$ cat config.mk
export PLATFORM = ihp-sg13g2
export DESIGN_NAME = cla_subtractor_pipe
export DESIGN_NICKNAME = d
export VERILOG_FILES = /design/src/rtl/cla_subtractor_pipe.sv
export SDC_FILE = /design/constraint.sdc
export NUM_CORES = 1
export LEC_CHECK = 0
export CAP_MARGIN = 0
export CORE_UTILIZATION = 55
export CTS_CLUSTER_SIZE = 8
export DETAILED_ROUTE_END_ITERATION = 7
export DONT_BUFFER_PORTS = 1
export PLACE_DENSITY_LB_ADDON = 0.25
export SYNTH_ARGS = -nofsm -noshare
export SYNTH_HDL_FRONTEND = slang
export SYNTH_SLANG_ARGS = --single-unit
$ cat constraint.sdc
create_clock -name clk -period 2.6 [get_ports clk]
set_clock_uncertainty 0.15 [all_clocks]
set_input_delay 0.26 -clock clk [delete_from_list [all_inputs] [get_ports clk]]
set_output_delay 0.26 -clock clk [all_outputs]
set_load 0.02 [all_outputs]
$ cat src/rtl/cla_subtractor_pipe.sv
// Two-stage pipelined carry-lookahead subtractor: diff = a - b - bin, with borrow, overflow and zero flags.
// Result appears 2 edges after acceptance; a stalled output holds the pipe and drops in_ready once stage 1 is full.
module cla_subtractor_pipe #(
  parameter int WIDTH = 32
) (
  input  logic             clk,
  input  logic             rst_n,
  input  logic             in_valid,
  output logic             in_ready,
  input  logic [WIDTH-1:0] a,
  input  logic [WIDTH-1:0] b,
  input  logic             bin,
  output logic             out_valid,
  input  logic             out_ready,
  output logic [WIDTH-1:0] diff,
  output logic             bout,
  output logic             ovf,
  output logic             zero
);

  localparam int HALF = WIDTH / 2;
  localparam int NG   = HALF / 4;

  // Returns {carry_out, sum} of x + y + ci; carries are sum-of-products over
  // 4-bit group generate/propagate terms, so nothing ripples between groups.
  function automatic logic [HALF:0] cla_half(input logic [HALF-1:0] x,
                                             input logic [HALF-1:0] y,
                                             input logic            ci);
    logic [HALF-1:0] g, p, c, s;
    logic [NG-1:0]   gg, gp;
    logic [NG:0]     gc;
    logic            t;
    g = x & y;
    p = x ^ y;
    for (int k = 0; k < NG; k++) begin
      gg[k] = g[4*k+3]
            | (p[4*k+3] & g[4*k+2])
            | (p[4*k+3] & p[4*k+2] & g[4*k+1])
            | (p[4*k+3] & p[4*k+2] & p[4*k+1] & g[4*k]);
      gp[k] = &p[4*k +: 4];
    end
    for (int k = 0; k <= NG; k++) begin
      t = ci;
      for (int m = 0; m < k; m++) t = t & gp[m];
      gc[k] = t;
      for (int j = 0; j < k; j++) begin
        t = gg[j];
        for (int m = j + 1; m < k; m++) t = t & gp[m];
        gc[k] = gc[k] | t;
      end
    end
    for (int k = 0; k < NG; k++) begin
      for (int i = 0; i < 4; i++) begin
        t = gc[k];
        for (int m = 0; m < i; m++) t = t & p[4*k+m];
        c[4*k+i] = t;
        for (int j = 0; j < i; j++) begin
          t = g[4*k+j];
          for (int m = j + 1; m < i; m++) t = t & p[4*k+m];
          c[4*k+i] = c[4*k+i] | t;
        end
      end
    end
    s = p ^ c;
    return {gc[NG], s};
  endfunction

  logic             s1_vld_q;
  logic [HALF-1:0]  s1_dlo_q, s1_dlo_d;
  logic             s1_c_q, s1_c_d;
  logic [HALF-1:0]  s1_ahi_q;
  logic [HALF-1:0]  s1_nbhi_q;
  logic             s1_amsb_q, s1_bmsb_q;

  logic             out_vld_q;
  logic [WIDTH-1:0] diff_q, diff_d;
  logic             bout_q, bout_d;
  logic             ovf_q, ovf_d;
  logic             zero_q, zero_d;

  logic             s2_adv;
  logic             s1_load;
  logic [WIDTH-1:0] nb;
  logic [HALF:0]    lo_res, hi_res;

  assign s2_adv   = !out_vld_q || out_ready;
  assign in_ready = !s1_vld_q || s2_adv;
  assign s1_load  = in_valid && in_ready;

  always_comb begin
    nb       = ~b;
    lo_res   = cla_half(a[HALF-1:0], nb[HALF-1:0], ~bin);
    s1_dlo_d = lo_res[HALF-1:0];
    s1_c_d   = lo_res[HALF];
  end

  always_comb begin
    hi_res = cla_half(s1_ahi_q, s1_nbhi_q, s1_c_q);
    diff_d = {hi_res[HALF-1:0], s1_dlo_q};
    bout_d = ~hi_res[HALF];
    ovf_d  = (s1_amsb_q != s1_bmsb_q) && (diff_d[WIDTH-1] != s1_amsb_q);
    zero_d = ~|diff_d;
  end

  always_ff @(posedge clk or negedge rst_n) begin
    if (!rst_n) begin
      s1_vld_q  <= 1'b0;
      s1_dlo_q  <= '0;
      s1_c_q    <= 1'b0;
      s1_ahi_q  <= '0;
      s1_nbhi_q <= '0;
      s1_amsb_q <= 1'b0;
      s1_bmsb_q <= 1'b0;
    end else begin
      if (in_ready) s1_vld_q <= in_valid;
      if (s1_load) begin
        s1_dlo_q  <= s1_dlo_d;
        s1_c_q    <= s1_c_d;
        s1_ahi_q  <= a[WIDTH-1:HALF];
        s1_nbhi_q <= nb[WIDTH-1:HALF];
        s1_amsb_q <= a[WIDTH-1];
        s1_bmsb_q <= b[WIDTH-1];
      end
    end
  end

  // Output data only loads when a real operation moves in, so bubbles never disturb it.
  always_ff @(posedge clk or negedge rst_n) begin
    if (!rst_n) begin
      out_vld_q <= 1'b0;
      diff_q    <= '0;
      bout_q    <= 1'b0;
      ovf_q     <= 1'b0;
      zero_q    <= 1'b0;
    end else if (s2_adv) begin
      out_vld_q <= s1_vld_q;
      if (s1_vld_q) begin
        diff_q <= diff_d;
        bout_q <= bout_d;
        ovf_q  <= ovf_d;
        zero_q <= zero_d;
      end
    end
  end

  assign out_valid = out_vld_q;
  assign diff      = diff_q;
  assign bout      = bout_q;
  assign ovf       = ovf_q;
  assign zero      = zero_q;

endmodule

# Yosys cells after proc, flatten, opt, wreduce, memory -nomap -nowiden
# Cells that the tools add are included.
[word_totals] inputBits=69 out_inout_bits=37 reg_bits=88 wordCells=240
[classes] eq_ne=2 n_bitwise=209 reduce_logical=17
[op_table] operator="1-bit AND" n=108
[op_table] operator="1-bit OR" n=92
[op_table] operator="16-bit XOR" n=4
[op_table] operator="16-bit AND" n=2
[op_table] operator="32-bit NOT" n=1
[op_table] operator="4-bit AND reduction" n=8
[op_table] operator="32-bit OR reduction" n=1
[op_table] operator="1-bit logical NOT" n=3
[op_table] operator="1-bit logical AND" n=2
[op_table] operator="1-bit logical OR" n=2
[op_table] operator="1-bit inequality test" n=2
[op_table] operator="1-bit NOT" n=2
[op_table] operator="2-bit AND reduction" n=1

# Logic depth before layout (Yosys ltp)
# Gate-level depths: netlist (run 1).
[logic_depth] word_depth=19 mapped_depth=13 mapped_depth_nobuf=11

# Least setup slack after synthesis (run 1)
# No wires, ideal clock.
[synth_path] path_kind="input to register" start="input port bin" end="register s1_c_q" path_slack_ns=0.652 setup_time_ns=0.117 arrival_ns=1.681 required_time_ns=2.333 path_buffers=1 path_stages=12 path_cell_list="nor2b_1 o21ai_1 o21ai_1 a221oi_1 a21o_2 a22oi_1 nor4_2 o21ai_1 and2_1 buf_4 a221oi_1 a21o_1"
[synth_via] elab_chain_cells=9
[synth_rtl] item="from (decl)" line="12" rtl="input logic bin,"
[synth_rtl] item="1-bit NOT" line="92" rtl="lo_res = cla_half(a[HALF-1:0], nb[HALF-1:0], ~bin);"
[synth_rtl] item="1-bit AND (4 in series)" line="44" rtl="for (int m = 0; m < k; m++) t = t & gp[m];"
[synth_rtl] item="1-bit OR (4 in series)" line="49" rtl="gc[k] = gc[k] | t;"
[synth_rtl] item="to (signal assigned)" line="109" rtl="s1_c_q <= 1'b0;"
[synth_rtl] item="to (signal assigned)" line="118" rtl="s1_c_q <= s1_c_d;"
[synth_rtl] item="to (decl)" line="70" rtl="logic s1_c_q, s1_c_d;"
# No other way between the ends.
# A chain may end at the register's enable or synchronous reset.

# Final worst setup path (run 1)
# Same ends and word-level chain as after synthesis.

==> results of run 1 <==
==> power breakdown <==
| part | internal (uW) | switching, uW | total, uW |
|---|---|---|---|
| sequential | 2240 | 317 | 2550 |
| combinational | 369 | 331 | 701 |
| clock | 474 | 338 | 813 |
| total | 3080 | 987 | 4070 |
==> flip-flops by register name, indices dropped and copies added (netlist names) <==
| register | count |
|---|---|
| diff | 32 |
| ovf | 1 |
| zero | 1 |
| out_valid | 1 |
| s1_c_q | 1 |
| s1_dlo_q | 16 |
| s1_vld_q | 1 |
| s1_nbhi_q | 16 |
| s1_bmsb_q | 1 |
| bout | 1 |
| s1_ahi_q | 16 |
==> stage by stage <==
stage | cell area (sq um) | util
4_1_cts | 10240 | 0.6379
3_3_place_gp | 9012 | 0.5616
6_report | 10300 | 0.6418
2_1_floorplan | 9174 | -
5_1_grt | 10300 | 0.6418
3_5_place_dp | 9012 | 0.5616
==> repair_timing <==
action / in CTS / in global routing
endpoints found under the hold margin: 131 / 62
endpoints found under the setup margin: 0 / 0
hold buffers: 48 / 2
gates resized for setup: 0 / 0
==> metal layers <==
layer   global-route usage  vias to the layer above  wire, microns
Metal3              0.1232                       62           6701
Metal1                   -                     2104              -
Metal2              0.2161                     1760           9182
Metal4                   0                        0            249
Metal5                   0                        -              0
==> worst paths after layout <==
check	start	to	slack, ps	cells after the start
max	bin	s1_c_q$_DFFE_PN0P_	440	12
min	a[8]	s1_dlo_q[8]$_DFFE_PN0P_	6	3
max reg2reg	s1_nbhi_q[0]$_DFFE_PN0P_	zero$_DFFE_PN0P_	470	11
min reg2reg	s1_dlo_q[12]$_DFFE_PN0P_	s1_dlo_q[12]$_DFFE_PN0P_	140	2
max in group asynchronous	rst_n	diff[13]$_DFFE_PN0P_	1140	2
min in group asynchronous	rst_n	s1_nbhi_q[3]$_DFFE_PN0P_	980	1
==> kinds of logic (layout without fill, tap and decap cells) <==
| family | Yosys count | in the layout | synth area share |
|---|---|---|---|
| AND/OR/NAND/NOR | 195 | 195 | 0.1828 |
| AO/OA/AOI/OAI | 133 | 133 | 0.1473 |
| flip-flops | 87 | 87 | 0.4646 |
| buffers and inverters | 60 | 121 | 0.04945 |
| XOR/XNOR | 56 | 56 | 0.08861 |
| multiplexers | 34 | 34 | 0.06725 |
==> tightest hold or removal path, cell delays in order <==
cell and delay [ps]:
xnor2_1 60, xnor2_1 90, o21ai_1 50
==> final cells by class <==
cell class                 instances  area, sq um
clock buffer                      17        391.9
inverter                          21        114.3
timing repair buffer              74         1023
sequential                        87         4262
clock inverter                     9        48.99
multi-input combinational        418         4458
fill                             809         5748
==> cells in the final DEF, fill, tap and decap left out, types with 3 or more instances in the layout <==
cell           count
buf_1             22
nor2b_1           18
inv_1             30
mux2_1            34
dfrbpq_1          87
nor4_1             8
a221oi_1          14
nor2_1            23
xnor2_1           39
a22oi_1            6
and2_1            14
nand3b_1           5
nand2b_1          19
dlygate4sd3_1     49
nand3_1           10
buf_8             16
nor3_1             6
or2_1              3
xor2_1            17
a21oi_1           22
a21o_1            13
o21ai_1           76
nand2_1           80
==> results_dict.tcl, run 1 <==
set metrics [dict create \
    outcome "finished, violations left" \
    syn-num-nets 634 \
    overflow 0 \
    dp_hpwl_microns 12250 \
    path_max_fanout 5 \
    insertion_delay_ps 340 \
    synth_common_cells "87 x dfrbpq_1, 80 x nand2_1, 76 x o21ai_1" \
    synth_seq_cells 87 \
    synth.largest_area_cell "dfrbpq_1" \
    hold_ws_ps 5.549 \
    slowest_stage "dlygate4sd3_1" \
    fin_crit_ps 2155 \
    grt_max_degree 88 \
    maxCapViolCount 0 \
    clockBufferDepth 2 \
    timing.final.crit_share 0.8289 \
    clkTransAtPathRegs_ps 40 \
    instances_no_fill 626 \
    arrival_ps 2230 \
    worst_pin_slew_ps 806.3 \
    drt-total-wl_microns 16130 \
    num_vias 3926 \
    start_util 0.5717 \
    io_pins 106 \
    power_uw 4068 \
    gp_congestion 0.5354 \
    p_per_area_mw_per_mm2 395.0 \
    crit_top_cell "o21ai_1" \
    worst-path-buf-inv 1 \
    rows 33 \
    port_buffers 0 \
    taps 0 \
    path_cells "nor2b_1, o21ai_1, o21ai_1, a221oi_1, a21o_2, a22oi_1, nor4_2, o21ai_1, and2_1, a221oi_1, a21o_1, dlygate4sd3_1" \
    critPathRequiredTime_ps 2670 \
    grt_pass1_wl_microns 25590 \
    leakagePower_uw 0.4255 \
    tns_ps 0 \
    slew_headroom 0.6784 \
    yosys-top-cells-area "dfrbpq_1 46%, o21ai_1 7.5%, mux2_1 6.7%" \
    synth_area_sq_mm 0.009174 \
    cpLargestDelayFamily "compound AO/OA/AOI/OAI gates" \
    dpl.cell_count 550 \
    synth_cells 565 \
    die_w_microns 164.2 \
    first_pass_iters 4 \
    rsz0062_at_grt "false" \
    die_h_microns 164.2 \
    drc 0 \
    cts_tree "built" \
    worst_path_largest_cell_delay_ps 360 \
    postSynthAreaPerCell_sq_um 16.24 \
    yosys.area.top_type_share 0.4646 \
    grt_pass1_vias 3990 \
    globalRouteTotalUtil 0.08230 \
    yosysWarnings 1 \
    diodes 0 \
    hold_violations 0 \
    core_sq_mm 0.01605 \
    antenna_found_initial 0 \
    yosysMostFrequentCell "dfrbpq_1" \
    drv_slew 0 \
    cp-end-kind "flip-flop" \
    vdd_ir_drop_max_mv 3.892 \
    setup_viol 0 \
    max_freq_mhz 464.0 \
    hold_path.class "input port to flip-flop" \
    wl_per_cell_microns 25.77 \
    failed_checks "fanout limit" \
    drv_fanout 3 \
    cts_setup_buffers 0 \
    die_area_sq_mm 0.02695 \
    cts_root_buf "buf_4" \
    numCtsBuffers 17 \
    syn_to_final_growth_pct 12.26 \
    layout.nets 688 \
    vias_per_cell 6.272 \
    drive_gt1_frac 0.04153 \
    fin_ws_ps 444.9 \
    drt_iter0_drc 202 \
    ys_types 32 \
    ys.flop_type "dfrbpq_1" \
    h-tree-depth 4 \
    ys_seq_area_frac 0.4646 \
    ant_nets 0 \
    place_ws_ps 454.5 \
    cts_sinks 87 \
    crit_type "input port to flip-flop" \
    cp-start-kind "input port" \
]
No activity file was read; power rests on OpenSTA's default activity.
==> run 2: changes to the inputs <==
==> constraint.sdc (replaced) <==
create_clock -name clk -period 2.1 [get_ports clk]
set_clock_uncertainty 0.15 [all_clocks]
set_input_delay 0.21 -clock clk [delete_from_list [all_inputs] [get_ports clk]]
set_output_delay 0.21 -clock clk [all_outputs]
set_load 0.02 [all_outputs]
==> run 2 against run 1 <==
  * Power is 26% higher
  * Routed wire length increased by 4.5%
  * First-iteration DRC count fell by 2.5%
  * Sequential share of layout area decreased by 1.5 points
  * The flow still finishes with violations (fanout limit)
  * Final area increased by 4.3%
  * Critical path type is now flip-flop to flip-flop
  * Via count up 5.0%
  * Combinational power up 35%
  * Utilization grew 2.7 points
  * Register-to-register slack worse by 370 ps
==> results_dict.tcl, run 2 (synthesis results as in run 1) <==
set metrics [dict create \
    outcome "finished, violations left" \
    failed_checks "fanout limit" \
    gp_congestion 0.5404 \
    multi_input_area_sq_mm 0.004467 \
    wl_metal3_microns 6913 \
    worst-path-buf-inv 0 \
    mostFrequentLayoutCells "80 x nand2_1, 76 x o21ai_1, 75 x dfrbpq_1" \
    fin_util 0.6693 \
    hold_violations 0 \
    core_sq_mm 0.01605 \
    wl_per_cell_microns 25.57 \
    syn_to_final_growth_pct 17.07 \
    path_max_fanout 7 \
    drc 0 \
    grt_pass1_wl_microns 26350 \
    fin_crit_ps 2003 \
    worst_path_largest_cell_delay_ps 230 \
    vdd_ir_drop_max_mv 4.359 \
    drt-total-wl_microns 16850 \
    setup_viol 0 \
    grt_pass1_vias 4042 \
    r2r-start "s1_nbhi_q[3]$_DFFE_PN0P_" \
    overflow 0 \
    critPathRequiredTime_ps 2150 \
    die_w_microns 164.2 \
    place_ws_ps 33.39 \
    drive_gt1_frac 0.05918 \
    h-tree-depth 4 \
    worst_pin_slew_ps 293.2 \
    clkTransAtPathRegs_ps 40 \
    place_area_sq_mm 0.009045 \
    rr_worst_depth 11 \
    cp-end-kind "flip-flop" \
    cpLargestDelayFamily "compound AO/OA/AOI/OAI gates" \
    hold-path-cell-count 3 \
    power_uw 5126 \
    die_area_sq_mm 0.02695 \
    ff_latch_area_sq_mm 0.004284 \
    insertion_delay_ps 340 \
    max_freq_mhz 499.3 \
    io_pins 106 \
    drv_fanout 2 \
    final_area_sq_mm 0.01074 \
    cp-start-kind "flip-flop" \
    dp_hpwl_microns 12470 \
    globalRouteTotalUtil 0.08525 \
    wl_metal4_microns 372 \
    fillers 752 \
    cts_sinks 87 \
    layout_commonest_cell "nand2_1" \
    first_pass_iters 4 \
    min_from "b[0]" \
    largest_reg_flops 32 \
    ant_nets 0 \
    start_util 0.5717 \
    crit_type "flip-flop to flip-flop" \
    grt_max_degree 88 \
    hold_path.class "input port to flip-flop" \
    p_per_area_mw_per_mm2 477.3 \
    diodes 0 \
    numCtsBuffers 17 \
    drv_slew 0 \
    metal2_length_microns 9567 \
    cp-startpoint "s1_nbhi_q[3]$_DFFE_PN0P_" \
    drt_iter0_drc 197 \
    clockBufferDepth 2 \
    slew_headroom 0.8831 \
    cts_tree "built" \
    taps 0 \
    cts_root_buf "buf_4" \
    num_vias 4121 \
    vias_per_cell 6.253 \
    slowest_stage "dfrbpq_2" \
    path_depth 11 \
    fin_ws_ps 97.06 \
    leakagePower_uw 0.4118 \
    antenna_found_initial 0 \
    layout.nets 721 \
    die_h_microns 164.2 \
    timing.final.crit_share 0.9538 \
    port_buffers 0 \
    maxCapViolCount 0 \
    path_cells "or2_1, a21oi_1, a221oi_1, a22oi_1, nand2b_1, a21oi_2, o21ai_1, xor2_1, a221oi_1, or4_1, o21ai_1" \
    rows 33 \
    arrival_ps 2060 \
    hold_ws_ps 19.27 \
]
==> run 2: repair_timing <==
action / CTS / global route
setup buffers: 0 / 9
hold buffers: 66 / 3
setup endpoints to repair: 0 / 4
resized for setup: 0 / 15
endpoints found under the hold margin: 140 / 88
==> run 2: layout make-up <==
cell class	count	share of cell area
Sequential cell	87	0.3989
Clock buffer	17	0.03649
Timing Repair Buffer	107	0.1335
Clock inverter	9	0.004562
Inverter	21	0.01064
Multi-Input combinational cell	418	0.4159
==> run 2: final timing paths <==
check,slack [ps],endpoint
hold reg to reg,140,s1_dlo_q[4]$_DFFE_PN0P_
setup reg to reg,100,zero$_DFFE_PN0P_
hold / removal,20,s1_dlo_q[1]$_DFFE_PN0P_
min in group asynchronous,430,bout$_DFFE_PN0P_
max in group asynchronous,1290,s1_nbhi_q[15]$_DFFE_PN0P_
setup / recovery,100,zero$_DFFE_PN0P_
==> run 2: tightest hold or removal path: cells and delay by family <==
family / cells / cell delay [ps]
AO/OA/AOI/OAI: 2 / 150
XOR/XNOR: 1 / 110
==> run 2: layer usage <==
metal | global-route usage | share of wire | vias up
Metal3 | 0.1256 | 0.41 | 86
Metal1 | - | - | 2174
Metal4 | 0 | 0.022 | 0
Metal2 | 0.2264 | 0.57 | 1861
Metal5 | 0 | 0 | -
==> run 2: report_power, final <==
group | internal, uW | total (uW) | switching [uW]
combinational | 511 | 945 | 434
clock | 587 | 1020 | 429
sequential | 2780 | 3170 | 389
==> run 2: per-stage QoR <==
step	setup TNS [ps]	instances
after global placement	0	555
after floorplan	0	565
after detailed placement	0	555
after global routing	-9.338	659
after CTS	0	647
final	0	659
==> run 3: changes to the inputs <==
==> constraint.sdc (replaced) <==
create_clock -name clk -period 2.2 [get_ports clk]
set_clock_uncertainty 0.15 [all_clocks]
set_input_delay 0.22 -clock clk [delete_from_list [all_inputs] [get_ports clk]]
set_output_delay 0.22 -clock clk [all_outputs]
set_load 0.02 [all_outputs]
==> run 3 against run 2 <==
  * The flow still finishes with violations (fanout limit)
  * Die area did not move
  * Critical path type is now input port to flip-flop
  * Global-route usage fell by 0.13 points
  * Clock-buffer cell count did not move
  * Worst setup slack got worse by 1.2 ps
  * Cell count fell by 1.7%
  * Largest cell class unchanged
  * Critical endpoint is now s1_c_q$_DFFE_PN0P_
  * Flip-flop and latch count did not move
==> results_dict.tcl, run 3 (synthesis results as in run 1) <==
set metrics [dict create \
    path_cells "nor2b_1, a221oi_1, and4_1, a221oi_1, a21o_2, a22oi_1, nor4_2, o21ai_1, and2_1, a221oi_1, dlygate4sd3_1, a21o_1" \
    r2r_slack_ps 160 \
    drc 0 \
    fin_crit_ps 2104 \
    slowest_stage "dlygate4sd3_1" \
    rr_worst_depth 11 \
    grt_max_degree 88 \
    largest_reg_flops 32 \
    hold_violations 0 \
    metal2_length_microns 9530 \
    clkTransAtPathRegs_ps 40 \
    syn_to_final_growth_pct 15.63 \
    die_w_microns 164.2 \
    power_uw 4859 \
    globalRoutemetal4Util 0.001361 \
    core_sq_mm 0.01605 \
    grtUsagemetal2 0.2186 \
    num_vias 4019 \
    drv_fanout 3 \
    hold_path.class "input port to flip-flop" \
    hold-path-cell-count 4 \
    cts_tree "built" \
    critPathRequiredTime_ps 2270 \
    worst-path-buf-inv 1 \
    crit_top_cell "a221oi_1" \
    rows 33 \
    drv_slew 0 \
    tns_ps 0 \
    p_sw_uw 1179 \
    numCtsBuffers 17 \
    cp-end-kind "flip-flop" \
    wl_per_cell_microns 25.80 \
    first_pass_iters 4 \
    swShare 0.2426 \
    globalRouteTotalUtil 0.08395 \
    layout.nets 710 \
    p_per_area_mw_per_mm2 458.1 \
    wl_metal3_microns 6855 \
    path_max_fanout 5 \
    grt-busiest-layer "Metal2" \
    dp_hpwl_microns 12320 \
    max_freq_mhz 475.3 \
    cts_resized 0 \
    timing.final.crit_share 0.9564 \
    slew_headroom 0.7008 \
    diodes 0 \
    drt-total-wl_microns 16720 \
    worst_path_largest_cell_delay_ps 410 \
    crit_type "input port to flip-flop" \
    grtUsagemetal3 0.1260 \
    start_util 0.5717 \
    port_buffers 0 \
    cts_sinks 87 \
    taps 0 \
    p_int_uw 3679 \
    r2r-start "s1_nbhi_q[0]$_DFFE_PN0P_" \
    overflow 0 \
    leakagePower_uw 0.4188 \
    hold_end "s1_dlo_q[15]$_DFFE_PN0P_" \
    critical_path.reg2reg.endpoint "zero$_DFFE_PN0P_" \
    comb_power_share 0.182 \
    rsz0062_at_grt "false" \
    cp-startpoint "a[4]" \
    grt_pass1_vias 4006 \
    power_frac_clock 0.197 \
    seqPwrFrac 0.621 \
    drive_gt1_frac 0.04321 \
    setup_viol 0 \
    outcome "finished, violations left" \
    io_pins 106 \
    cts_root_buf "buf_4" \
    wl_metal4_microns 334 \
    drt_iter0_drc 165 \
    clockBufferDepth 2 \
    fin_ws_ps 95.91 \
    min_from "b[14]" \
    ant_nets 0 \
    die_h_microns 164.2 \
    arrival_ps 2170 \
    mostFrequentLayoutCells "87 x dfrbpq_1, 80 x nand2_1, 76 x o21ai_1" \
    insertion_delay_ps 330 \
    place_ws_ps 127.6 \
    vdd_ir_drop_max_mv 2.713 \
    layout_commonest_cell "dfrbpq_1" \
    cp-start-kind "input port" \
    gp_congestion 0.5298 \
    antenna_found_initial 0 \
    worst_pin_slew_ps 750.1 \
    h-tree-depth 4 \
    grt_pass1_wl_microns 26030 \
    maxCapViolCount 0 \
    failed_checks "fanout limit" \
    cpLargestDelayFamily "compound AO/OA/AOI/OAI gates" \
    die_area_sq_mm 0.02695 \
    vias_per_cell 6.202 \
]
-- run 3: changes by cell type in the layout (fill, tap and decap cells not counted), sizes merged --
cell,previous run,this run
buf,56,48
dlygate4sd3,68,65
-- run 3: per-stage QoR --
step           hold WS [ps]  area (sq um)  cells    util
2_1_floorplan         121.6          9174    565       -
3_3_place_gp          134.7          9028    552  0.5626
6_report              12.04         10610    648  0.6610
3_5_place_dp          139.2          9028    552  0.5626
4_1_cts              -139.1         10510    642  0.6552
5_1_grt               8.438         10610    648  0.6610
-- run 3: worst max-delay path by stage --
stage	cells past startpoint	to
2_1_floorplan	13	zero$_DFFE_PN0P_
3_3_place_gp	11	zero$_DFFE_PN0P_
3_5_place_dp	11	zero$_DFFE_PN0P_
4_1_cts	11	zero$_DFFE_PN0P_
5_1_grt	11	zero$_DFFE_PN0P_
6_report	12	s1_c_q$_DFFE_PN0P_
-- run 3: layer usage --
layer,vias to the layer above,part of all wire
Metal5,-,0
Metal2,1808,0.57
Metal4,0,0.020
Metal3,61,0.41
Metal1,2150,-
-- run 3: area by class of cell --
cell class	instances	area [sq um]
multi-input cells	418	4458
clock buffers	17	391.9
inverters	21	114.3
flip-flops and latches	87	4262
repair buffers	96	1332
fillers	763	5440
clock inverters	9	48.99
-- run 3: timing repair --
item / in CTS / in global routing
hold endpoints to repair: 137 / 64
hold buffers: 64 / 2
setup buffers: 0 / 4
setup endpoints to repair: 0 / 1
-- run 3: worst reg2reg max path: stages, from the launching register on --
cell and delay (ps):
dfrbpq_1 240, a21oi_2 90, nor3_2 140, nand2b_1 120
a21o_1 120, a22oi_1 80, a21o_1 190, a221oi_1 260
nor3_2 100, xnor2_1 120, or4_1 220, o21ai_1 70
-- run 3: power by group through the flow --
stage | Clock, uW | Combinational [uW] | Sequential, uW
final | 959 | 882 | 3020
after global routing | 1040 | 981 | 3070
after CTS | 979 | 843 | 3030
after detailed placement | 0 | 743 | 3050
after global placement | 0 | 720 | 3040
after floorplan | 0 | 692 | 2910
